File: src/rtl/uart_packet_tx.sv
// uart_packet_tx
//   Multi-word UART transmitter. A packet of PACKET_WIDTH words is captured
//   over a valid/ready handshake in IDLE and sent word by word, LSB first,
//   as start / data / [parity] / stop frames. An optional run of idle (mark)
//   bit-times follows each packet. One bit-time per clk_baud cycle.
//
//   Optional feature macro: UART_TX_PARITY_EN
//     defined   -> a parity bit (^word ^ PARITY_ODD) follows the data bits
//     undefined -> no parity bit, PARITY_ODD has no effect
//
// Ports
//   clk_baud      in   bit-rate clock
//   rst           in   asynchronous, active-high reset
//   sys_packet    in   packet, word 0 in bits [DATA_BITS-1:0]
//   packet_valid  in   sys_packet holds a packet to send
//   packet_ready  out  block can accept a packet (IDLE only)
//   uart_stream   out  registered serial line, idle high
//   busy          out  high from capture until return to IDLE
//   word_index    out  index of the word being sent
//
// state    | meaning
// ---------+--------------------------------------------------
// S_IDLE   | line mark, ready for a packet
// S_START  | start bit (0); loads the current word for shifting
// S_DATA   | DATA_BITS data bits, LSB first
// S_PARITY | parity bit (only reachable with UART_TX_PARITY_EN)
// S_STOP   | STOP_BITS stop bits (1); then next word, GAP or IDLE
// S_GAP    | IDLE_GAP extra mark bit-times after the packet
module uart_packet_tx #(
  parameter int PACKET_WIDTH = 4,
  parameter int DATA_BITS    = 8,
  parameter int STOP_BITS    = 1,
  parameter int PARITY_ODD   = 0,
  parameter int IDLE_GAP     = 0,
  localparam int IW = (PACKET_WIDTH > 1) ? $clog2(PACKET_WIDTH) : 1
) (
  input  logic                               clk_baud,
  input  logic                               rst,
  input  logic [PACKET_WIDTH*DATA_BITS-1:0]  sys_packet,
  input  logic                               packet_valid,
  output logic                               packet_ready,
  output logic                               uart_stream,
  output logic                               busy,
  output logic [IW-1:0]                      word_index
);

  localparam int PKT_W = PACKET_WIDTH * DATA_BITS;
  // Shared bit counter covers DATA_BITS-1 and STOP_BITS-1.
  localparam int BW = $clog2(DATA_BITS + 1);
  // Gap counter holds up to 255.
  localparam int GW = 8;

  localparam logic [BW-1:0] DB_LAST  = BW'(DATA_BITS - 1);
  localparam logic [BW-1:0] SB_LAST  = BW'(STOP_BITS - 1);
  localparam logic [GW-1:0] GAP_LAST = GW'((IDLE_GAP > 0) ? IDLE_GAP - 1 : 0);
  localparam logic [IW-1:0] IDX_LAST = IW'(PACKET_WIDTH - 1);

  typedef enum logic [2:0] {
    S_IDLE, S_START, S_DATA, S_PARITY, S_STOP, S_GAP
  } state_t;

  state_t                 state_q, state_d;
  logic [PKT_W-1:0]       pkt_q, pkt_d;
  logic [IW-1:0]          word_idx_q, word_idx_d;
  logic [DATA_BITS-1:0]   shreg_q, shreg_d;
  logic [BW-1:0]          bit_cnt_q, bit_cnt_d;
  logic [GW-1:0]          gap_cnt_q, gap_cnt_d;
  logic                   line_q, line_d;
  logic                   ready_q, ready_d;
  logic                   busy_q, busy_d;

  logic [DATA_BITS-1:0]   cur_word;
  logic                   parity_bit;

  always_comb begin
    cur_word = '0;
    for (int i = 0; i < PACKET_WIDTH; i++) begin
      if (word_idx_q == IW'(i)) cur_word = pkt_q[i*DATA_BITS +: DATA_BITS];
    end
    parity_bit = (^cur_word) ^ (PARITY_ODD != 0);
  end

  always_comb begin
    state_d    = state_q;
    pkt_d      = pkt_q;
    word_idx_d = word_idx_q;
    shreg_d    = shreg_q;
    bit_cnt_d  = bit_cnt_q;
    gap_cnt_d  = gap_cnt_q;

    case (state_q)
      S_IDLE: begin
        if (packet_valid && ready_q) begin
          pkt_d      = sys_packet;
          word_idx_d = '0;
          state_d    = S_START;
        end
      end
      S_START: begin
        shreg_d   = cur_word;
        bit_cnt_d = DB_LAST;
        state_d   = S_DATA;
      end
      S_DATA: begin
        shreg_d = shreg_q >> 1;
        if (bit_cnt_q == '0) begin
`ifdef UART_TX_PARITY_EN
          state_d   = S_PARITY;
`else
          state_d   = S_STOP;
          bit_cnt_d = SB_LAST;
`endif
        end else begin
          bit_cnt_d = bit_cnt_q - BW'(1);
        end
      end
      S_PARITY: begin
        state_d   = S_STOP;
        bit_cnt_d = SB_LAST;
      end
      S_STOP: begin
        if (bit_cnt_q != '0) begin
          bit_cnt_d = bit_cnt_q - BW'(1);
        end else if (word_idx_q != IDX_LAST) begin
          word_idx_d = word_idx_q + IW'(1);
          state_d    = S_START;
        end else if (IDLE_GAP > 0) begin
          gap_cnt_d = GAP_LAST;
          state_d   = S_GAP;
        end else begin
          state_d = S_IDLE;
        end
      end
      S_GAP: begin
        if (gap_cnt_q == '0) state_d = S_IDLE;
        else                 gap_cnt_d = gap_cnt_q - GW'(1);
      end
      default: state_d = S_IDLE;
    endcase

    // The line follows the state one cycle later, so it never depends
    // combinationally on the inputs.
    case (state_q)
      S_START:  line_d = 1'b0;
      S_DATA:   line_d = shreg_q[0];
      S_PARITY: line_d = parity_bit;
      default:  line_d = 1'b1;
    endcase

    ready_d = (state_d == S_IDLE);
    busy_d  = (state_d != S_IDLE);
  end

  always_ff @(posedge clk_baud or posedge rst) begin
    if (rst) begin
      state_q    <= S_IDLE;
      pkt_q      <= '0;
      word_idx_q <= '0;
      shreg_q    <= '0;
      bit_cnt_q  <= '0;
      gap_cnt_q  <= '0;
      line_q     <= 1'b1;
      ready_q    <= 1'b0;
      busy_q     <= 1'b0;
    end else begin
      state_q    <= state_d;
      pkt_q      <= pkt_d;
      word_idx_q <= word_idx_d;
      shreg_q    <= shreg_d;
      bit_cnt_q  <= bit_cnt_d;
      gap_cnt_q  <= gap_cnt_d;
      line_q     <= line_d;
      ready_q    <= ready_d;
      busy_q     <= busy_d;
    end
  end

  assign packet_ready = ready_q;
  assign uart_stream  = line_q;
  assign busy         = busy_q;
  assign word_index   = word_idx_q;

endmodule
File: config.mk
export PLATFORM = ihp-sg13g2
export DESIGN_NAME = uart_packet_tx
export DESIGN_NICKNAME = d
export VERILOG_FILES = /design/src/rtl/uart_packet_tx.sv
export SDC_FILE = /design/constraint.sdc
export NUM_CORES = 1
export LEC_CHECK = 0
export ABC_CLOCK_PERIOD_IN_PS = 2690
export BUFFER_PORTS_ARGS = -buffer_cell sg13g2_buf_2
export CAP_MARGIN = 20
export CORE_MARGIN = 20
export CORE_UTILIZATION = 35
export CTS_CLUSTER_DIAMETER = 60
export DETAILED_ROUTE_END_ITERATION = 10
export GPL_TIMING_DRIVEN = 0
export PLACE_DENSITY = 0.57
export SETUP_SLACK_MARGIN = 0.5
export SYNTH_ARGS = -nofsm -noshare
export SYNTH_HDL_FRONTEND = slang
export SYNTH_SLANG_ARGS = --single-unit
File: constraint.sdc
create_clock -name clk_baud -period 2.69 [get_ports clk_baud]
set_input_delay 0.269 -clock clk_baud [delete_from_list [all_inputs] [get_ports clk_baud]]
set_output_delay 0.269 -clock clk_baud [all_outputs]
set_load 0.01 [all_outputs]
==> impl_metrics.tcl, run 1 <==
set metrics [dict create \
    fin_worst_skew_ps 2.12 \
    setup_viol 0 \
    place_congestion 0.509 \
    vdd_drop_max_mv 7.74 \
    num_vias 1979 \
    yosysTopAreaCell "dfrbpq_1" \
    die_y_um 162 \
    finalPower_mw 3.46 \
    path_common_cell "buf_1" \
    netlist_instances 231 \
    die_x_um 162 \
    fin_setup_tns_ps 0 \
    relSlewSlack_pct 85.7 \
    grt_usage_pct 5.10 \
    yosys_warnings 1 \
    ios 40 \
    port_buffers 39 \
    timing.fmax_mhz 535 \
    slowest_stage "buf_1" \
    cts_made_buffers 17 \
    startpoint_type "register" \
    ys_types 30 \
    synth_area_sq_mm 0.00518 \
    drt-vias-per-instance 6.30 \
    grt_first_pass_wirelength_um 14300 \
    ys.flop_type "dfrbpq_1" \
    antenna_found_initial 0 \
    htree_levels 4 \
    drtIter0Drc 92 \
    syn_area_per_cell_sq_um 22.4 \
    dpl.hpwl_um 7050 \
    grt_max_degree 17 \
    yosysMostFrequentCell "dfrbpq_1" \
    crit_required_ps 2900 \
    status "finished, violations left" \
    finalCritPeriodShare_pct 69.4 \
    rows 31 \
    yosys-top-cells-area "dfrbpq_1 57%, mux2_1 12%, mux4_1 5.9%, o21ai_1 3.7%, xnor2_1 2.5%" \
    hold_buffers 0 \
    cp_top_family "buffers and inverters" \
    drive_above_1_share_pct 22.3 \
    synth_common_cells "60 x dfrbpq_1, 33 x mux2_1, 21 x o21ai_1" \
    hold_path.class "in2reg" \
    final.min_clock_period_ps 1870 \
    path_max_fanout 8 \
    tapCellCount 0 \
    diodes 0 \
    switching_power_uw 793 \
    violations "fanout limit" \
    start_util_pct 36.4 \
    p_seq_share_pct 52.4 \
    grt_pass1_vias 2163 \
    yosysSeqAreaShare_pct 56.7 \
    finalHoldViolations 0 \
    nets 347 \
    clk_pin_slew_ps 30 \
    drv_fanout 1 \
    combPwrFrac_pct 27.3 \
    p_int_mw 2.67 \
    power.density_mw_per_mm2 565 \
    syn2layout_area_growth_pct 18.0 \
    arrival_ps 2080 \
    root_buffer "buf_4" \
    clock-sinks 60 \
    path_class "reg2reg" \
    cts_setup_buffers 0 \
    fillers 839 \
    switching_share_pct 22.9 \
    ys_ff_latch 60 \
    coreArea_sq_mm 0.0142 \
    final_antenna_net_count 0 \
    cp.buffers_inverters 6 \
    syn_nets 266 \
    tritoncts "done" \
    grt.overflow.total 0 \
    power.share.clock_pct 20.3 \
    slew_viol_final 0 \
    p_leak_nw 547 \
    ctsResizeCount 0 \
    maxCapViolCount 0 \
    clk_latency_ps 330 \
    die_area_sq_mm 0.0261 \
    clockBufferDepth 2 \
    tightest_slew_ps 359 \
    path_cells "buf_8, buf_1, nor2_1, and4_1, buf_4, buf_1, buf_8, buf_1, mux2_1" \
    wire_per_inst_um 29.5 \
    drc 0 \
    routed_wl_um 9280 \
    first_pass_iters 4 \
    cpPeakStageDelay_ps 240 \
    synth_top_area_share_pct 56.7 \
    rsz0062_at_grt "no" \
    crit_path_end_kind "register" \
]
area by class of cell:
cell class | count | area (sq um) | area share, %
clock buffers | 17 | 392 | 6.41
repair buffers | 62 | 521 | 8.51
multi-input cells | 149 | 1980 | 32.4
clock inverters | 4 | 21.8 | 0.356
inverters | 8 | 43.5 | 0.712
plain buffers | 14 | 216 | 3.53
flip-flops and latches | 60 | 2940 | 48.0
kinds of logic after synthesis:
family / share of synthesized area, %
flip-flops: 56.7
AND/OR/NAND/NOR: 9.17
AO/OA/AOI/OAI: 7.77
multiplexers: 17.4
buffers and inverters: 5.01
XOR/XNOR: 3.92
layout by cell type, fill, tap and decap left out, types with 6 or more instances in the layout:
cell	n
mux4_1	8
inv_1	12
buf_1	26
xnor2_1	9
dfrbpq_1	60
a22oi_1	8
nor3_1	6
o21ai_1	21
nand2_1	11
a21oi_1	11
nor2_1	11
mux2_1	33
buf_2	41
buf_8	21
final timing paths:
check / startpoint / endpoint / slack [ps] / cells past startpoint
worst max-delay path: state_q[0] / pkt_q[11] / 820 / 9
worst min-delay path: sys_packet[9] / pkt_q[9] / 120 / 2
worst max register to register: state_q[0] / pkt_q[11] / 820 / 9
worst min register to register: gap_cnt_q[6] / gap_cnt_q[6] / 270 / 1
max in group asynchronous: rst / pkt_q[19] / 1650 / 6
min in group asynchronous: rst / bit_cnt_q[3] / 280 / 3
per-stage QoR:
step                setup slack [ps]  instance area [sq um]  util [%]  instances  hold slack, ps
floorplan                       1160                   5180         -        231             254
global placement                 682                   5540      38.9        270             267
detailed placement               814                   5700      40.1        293             268
CTS                              808                   6120      43.0        314             111
global route                     706                   6120      43.0        314            94.3
finish                           822                   6120      43.0        314             124
power groups by stage:
stage / clock network [mW] / logic, mW / registers, mW
6_report: 0.703 / 0.946 / 1.81
2_1_floorplan: 0 / 0.732 / 1.79
4_1_cts: 0.716 / 0.954 / 1.81
5_1_grt: 0.751 / 1.04 / 1.84
3_5_place_dp: 0 / 0.945 / 1.82
3_3_place_gp: 0 / 0.895 / 1.83
registers in the layout, indices dropped and copies added (netlist names):
signal,cells
word_index,2
packet_ready,1
uart_stream,1
bit_cnt_q,4
gap_cnt_q,8
shreg_q,8
pkt_q,32
state_q,3
busy,1
per-layer routing:
| layer | routed length (um) | vias to the layer above | GRT usage, % |
|---|---|---|---|
| Metal5 | 10 | - | 0 |
| Metal4 | 73 | 4 | 0 |
| Metal3 | 4100 | 22 | 7.92 |
| Metal2 | 5100 | 906 | 13.1 |
| Metal1 | - | 1047 | - |
Power figures use the tool's default switching activity.
==> run 2: changes to the inputs <==
Settings changed: ABC_CLOCK_PERIOD_IN_PS 2690 to 1500, PLACE_DENSITY 0.57 to 0.59.
Clock period 2.69 ns to 1.5 ns, I/O delays scaled along.
==> run 2 against run 1 <==
The run still ends with fanout limit unresolved. Maximum frequency increased by 51%. Largest cell class unchanged. Combinational power rose to 2.8 times the previous value. Sequential cell count is the same. Non-clock buffer count is 93 higher. Cell count rose by 33%. Clock power rose by 95%. Die area is the same. Critical path depth shrank 2. Sequential power grew 81%. Critical endpoint is now busy. Core utilization up 13 points. Sequential share of layout area down 11 points. Via count increased by 21%.
==> impl_metrics.tcl, run 2 (synthesis gave the netlist of run 1 again) <==
set metrics [dict create \
    status "finished, violations left" \
    violations "fanout limit" \
    worst_hold_startpoint "sys_packet[23]" \
    clk_latency_ps 320 \
    final_antenna_net_count 0 \
    arrival_ps 1440 \
    fin_setup_tns_ps 0 \
    nets 440 \
    start_util_pct 36.4 \
    root_buffer "buf_4" \
    switching_power_mw 1.68 \
    timing.fmax_mhz 809 \
    cts_made_buffers 17 \
    coreArea_sq_mm 0.0142 \
    layout_commonest_cell "buf_1" \
    ios 40 \
    path_class "reg2reg" \
    tapCellCount 0 \
    layout_common_cells "67 x buf_1, 51 x buf_2, 50 x dfrbpq_1" \
    grt.overflow.total 0 \
    relSlewSlack_pct 89.9 \
    startpoint_type "register" \
    power.share.clock_pct 18.9 \
    tightest_slew_ps 252 \
    finalInstanceArea_sq_mm 0.00796 \
    worstHoldEndpoint "pkt_q[23]" \
    worst_r2r_startpoint "gap_cnt_q[1]" \
    dpl.hpwl_um 6930 \
    drive_above_1_share_pct 33.1 \
    crit_start "gap_cnt_q[1]" \
    grt_usage_pct 5.39 \
    syn2layout_area_growth_pct 53.6 \
    clockBufferDepth 2 \
    antenna_found_initial 0 \
    crit_required_ps 1710 \
    crit_path_end_kind "register" \
    max_flop_register "pkt_q" \
    place_area_sq_mm 0.00575 \
    path_max_fanout 5 \
    drc 0 \
    num_vias 2392 \
    p_leak_nw 480 \
    wire_per_inst_um 26.2 \
    vdd_drop_max_mv 8.93 \
    largest_registers "pkt_q (32), gap_cnt_q (8), shreg_q (8)" \
    first_pass_iters 4 \
    hold_path.class "in2reg" \
    rows 31 \
    maxCapViolCount 0 \
    grt_pass1_vias 2379 \
    r2r_end "busy" \
    rrSetupSlack_ps 260 \
    grt_first_pass_wirelength_um 15500 \
    finalHoldViolations 0 \
    p_int_mw 5.57 \
    drtIter0Drc 157 \
    finalPower_mw 7.25 \
    finalCritPeriodShare_pct 82.5 \
    combPwrFrac_pct 35.9 \
    reg2regPathDepth 7 \
    drv_fanout 1 \
    slew_viol_final 0 \
    diodes 0 \
    final.min_clock_period_ps 1240 \
    clock-sinks 60 \
    setup_viol 0 \
    place_congestion 0.506 \
    die_y_um 162 \
    clk_pin_slew_ps 30 \
    power.density_mw_per_mm2 911 \
    die_area_sq_mm 0.0261 \
    drt-vias-per-instance 5.74 \
    fin_worst_skew_ps 4.69 \
    switching_share_pct 23.2 \
    p_seq_share_pct 45.2 \
    worst_hold_path.num_cells 2 \
    port_buffers 39 \
    htree_levels 4 \
    grt_max_degree 17 \
    routed_wl_um 10900 \
    tritoncts "done" \
    die_x_um 162 \
    rsz0062_at_grt "yes" \
    largest_reg_flops 32 \
]
-- run 2: cell types whose count changed in the layout (fill, tap and decap cells not counted), moves of 8 or more --
cell           previous run  this run
buf_16                    0        13
nand2_1                  11         3
dfrbpq_2                  0        10
buf_2                    41        51
buf_1                    26        67
nand2_2                   0         8
dlygate4sd3_1             0        27
dfrbpq_1                 60        50
buf_8                    21        34
-- run 2: worst max path at each step --
stage | endpoint | slack [ps] | depth (start not counted)
finish | busy | 260 | 7
global route | busy | 170 | 7
CTS | busy | 330 | 7
detailed placement | pkt_q[12] | -320 | 9
global placement | busy | 210 | 6
floorplan | busy | 460 | 6
-- run 2: power by group through the flow --
stage	Clock [mW]	Combinational [mW]	Sequential [mW]
finish	1.37	2.61	3.27
global route	1.47	2.78	3.33
CTS	1.40	2.21	3.27
detailed placement	0	1.68	3.29
global placement	0	1.61	3.28
floorplan	0	1.33	3.21
-- run 2: cell type report --
cell class                 count  area [sq um]
buffer                        14           288
clock buffer                  27           464
clock inverter                 4          21.8
fill                         702          6270
inverter                       8          50.8
multi-input combinational    149          2090
sequential                    60          2960
timing repair buffer         155          2090
-- run 2: per-layer routing --
layer	vias to the layer above	track usage, %	wire length (um)
Metal4	2	0.122	184
Metal1	1246	-	-
Metal5	-	0	5
Metal2	1095	13.2	6260
Metal3	49	8.76	4470
-- run 2: through the flow --
stage	util (%)	worst slack (ps)	std cells	hold slack (ps)
5_1_grt	55.9	173	417	4.56
6_report	55.9	263	417	17.6
4_1_cts	49.9	325	363	1.21
3_5_place_dp	40.4	-319	293	271
3_3_place_gp	39.2	206	270	267
2_1_floorplan	-	458	231	254
-- run 2: timing repair --
| item | 4_1_cts | 5_1_grt |
|---|---|---|
| pin swaps | 24 | 26 |
| setup buffers | 36 | 30 |
| setup endpoints to repair | 57 | 58 |
| hold endpoints to repair | 3 | 24 |
| hold buffers | 3 | 24 |
| gates resized for setup | 79 | 29 |
-- run 2: critical path: stages, from the launching register on --
cell and delay [ps]:
dfrbpq_2 190, nor3_2 110, nand3b_1 160, o21ai_1 150
buf_4 130, buf_8 80, nand3_1 130, or3_1 180
==> run 3: changes to the inputs <==
Settings changed: ABC_CLOCK_PERIOD_IN_PS 1500 to 1250, PLACE_DENSITY 0.59 to 0.57.
Clock period 1.5 ns to 1.25 ns, I/O delays scaled along.
==> run 3 against run 2 <==
The flow finishes with violations (fanout limit, setup timing). Worst setup slack lost 330 ps. Combinational power grew 28%. Maximum frequency shrank 5.8%. Critical endpoint unchanged.
==> impl_metrics.tcl, run 3 (synthesis gave the netlist of run 1 again) <==
set metrics [dict create \
    tightest_slew_ps 299 \
    vdd_drop_max_mv 12.5 \
    syn2layout_area_growth_pct 59.9 \
    routed_wl_um 11400 \
    timing.fmax_mhz 762 \
    layout_common_cells "65 x buf_1, 56 x buf_2, 52 x dfrbpq_1" \
    grt_usage_pct 5.78 \
    finalInstanceArea_sq_mm 0.00829 \
    holdWs_ps 195 \
    relSlewSlack_pct 88.1 \
    layout_commonest_cell "buf_1" \
    clk_pin_slew_ps 30 \
    final_antenna_net_count 0 \
    routed-wl-metal3_um 4630 \
    drtIter0Drc 146 \
    wire_per_inst_um 26.4 \
    start_util_pct 36.4 \
    crit_path_end_kind "register" \
    path_cells "buf_8, buf_16, nor2_2, buf_1, buf_1, buf_2, buf_2, buf_2, buf_2, buf_2, buf_2, buf_2, nor2_2, or3_1" \
    status "finished, violations left" \
    max_flop_register "pkt_q" \
    drt-vias-per-instance 5.69 \
    num_vias 2451 \
    top_layer_used "Metal4" \
    power.share.clock_pct 18.7 \
    arrival_ps 1530 \
    slowest_stage "dfrbpq_2" \
    fin_ws_ps -62.6 \
    finalCritPeriodShare_pct 105 \
    diodes 0 \
    grt_first_pass_wirelength_um 16600 \
    place_area_sq_mm 0.00584 \
    cpPeakStageDelay_ps 180 \
    clk_latency_ps 330 \
    power.density_mw_per_mm2 1080 \
    startpoint_type "register" \
    maxCapViolCount 0 \
    place_congestion 0.493 \
    grt.overflow.total 0 \
    cp.buffers_inverters 11 \
    finalHoldViolations 0 \
    final.min_clock_period_ps 1310 \
    path_common_cell "buf_2" \
    tapCellCount 0 \
    drv_fanout 1 \
    nets 453 \
    hold_path.class "in2async" \
    die_area_sq_mm 0.0261 \
    root_buffer "buf_4" \
    first_pass_iters 4 \
    fin_worst_skew_ps 3.94 \
    tritoncts "done" \
    switching_share_pct 23.6 \
    path_max_fanout 4 \
    cp_top_family "buffers and inverters" \
    drc 0 \
    cts_made_buffers 17 \
    path_class "reg2reg" \
    crit_required_ps 1460 \
    grt_pass1_vias 2507 \
    antenna_found_initial 0 \
    wl_metal4_um 329 \
    combPwrFrac_pct 37.4 \
    largest_reg_flops 32 \
    ios 40 \
    rows 31 \
    setup_viol 2 \
    grt_max_degree 17 \
    switching_power_mw 2.11 \
    place_ws_ps -614 \
    htree_levels 4 \
    p_seq_share_pct 43.9 \
    die_y_um 162 \
    coreArea_sq_mm 0.0142 \
    dpl.hpwl_um 6900 \
    wl_metal2_um 6410 \
    clock-sinks 60 \
    violations "fanout limit, setup timing" \
    port_buffers 39 \
    rsz0062_at_grt "yes" \
    clockBufferDepth 2 \
    die_x_um 162 \
    p_leak_nw 468 \
    slew_viol_final 0 \
    fin_setup_tns_ps -90.0 \
    largest_registers "pkt_q (32), gap_cnt_q (8), shreg_q (8)" \
    drive_above_1_share_pct 34.6 \
    p_int_mw 6.82 \
]
[run 3: cell types whose count changed in the layout (fill, tap and decap cells not counted), sizes merged]
cell,before,now
buf,169,178
dlygate4sd3,27,32
[run 3: repair_timing]
item / CTS / global route
gates cloned: 0 / 0
setup buffers: 54 / 20
gates resized for setup: 81 / 30
endpoints found under the setup margin: 63 / 64
pin swaps: 17 / 18
hold buffers: 32 / 0
endpoints found under the hold margin: 32 / 0
[run 3: area by class of cell]
class / count / area, sq um
Buffer: 14 / 303
Clock buffer: 28 / 472
Clock inverter: 4 / 21.8
Fill cell: 685 / 5940
Inverter: 8 / 56.2
Multi-Input combinational cell: 149 / 2100
Sequential cell: 60 / 2950
Timing Repair Buffer: 168 / 2380
[run 3: stage by stage]
step	std cells	power, mW	utilization (%)
CTS	411	8.59	55.5
global route	431	9.32	58.2
detailed placement	293	6.04	41.1
floorplan	231	5.52	-
global placement	270	5.95	39.9
finish	431	8.94	58.2
[run 3: path summary, 6_finish.rpt]
| check | end | start | cells after the start | slack, ps |
|---|---|---|---|---|
| setup / recovery | busy | state_q[1] | 14 | -60 |
| hold / removal | shreg_q[3] | rst | 3 | 200 |
| setup reg to reg | busy | state_q[1] | 14 | -60 |
| hold reg to reg | gap_cnt_q[6] | gap_cnt_q[6] | 1 | 280 |
| max in group asynchronous | pkt_q[3] | rst | 4 | 750 |
| min in group clk_baud | pkt_q[5] | packet_valid | 5 | 270 |
[run 3: power groups by stage]
stage	clock [mW]	combinational, mW	sequential, mW
4_1_cts	1.68	2.98	3.92
3_3_place_gp	0	2.02	3.93
6_report	1.67	3.35	3.93
3_5_place_dp	0	2.11	3.94
2_1_floorplan	0	1.66	3.86
5_1_grt	1.78	3.56	3.99
[run 3: worst min-delay path: stages]
cell	delay, ps
buf_2	70
inv_4	30
buf_1	160
[run 3: metal layers]
metal	vias up	track usage, %
Metal1	1277	-
Metal2	1113	15.2
Metal3	61	8.68
Metal4	0	0
Metal5	-	0
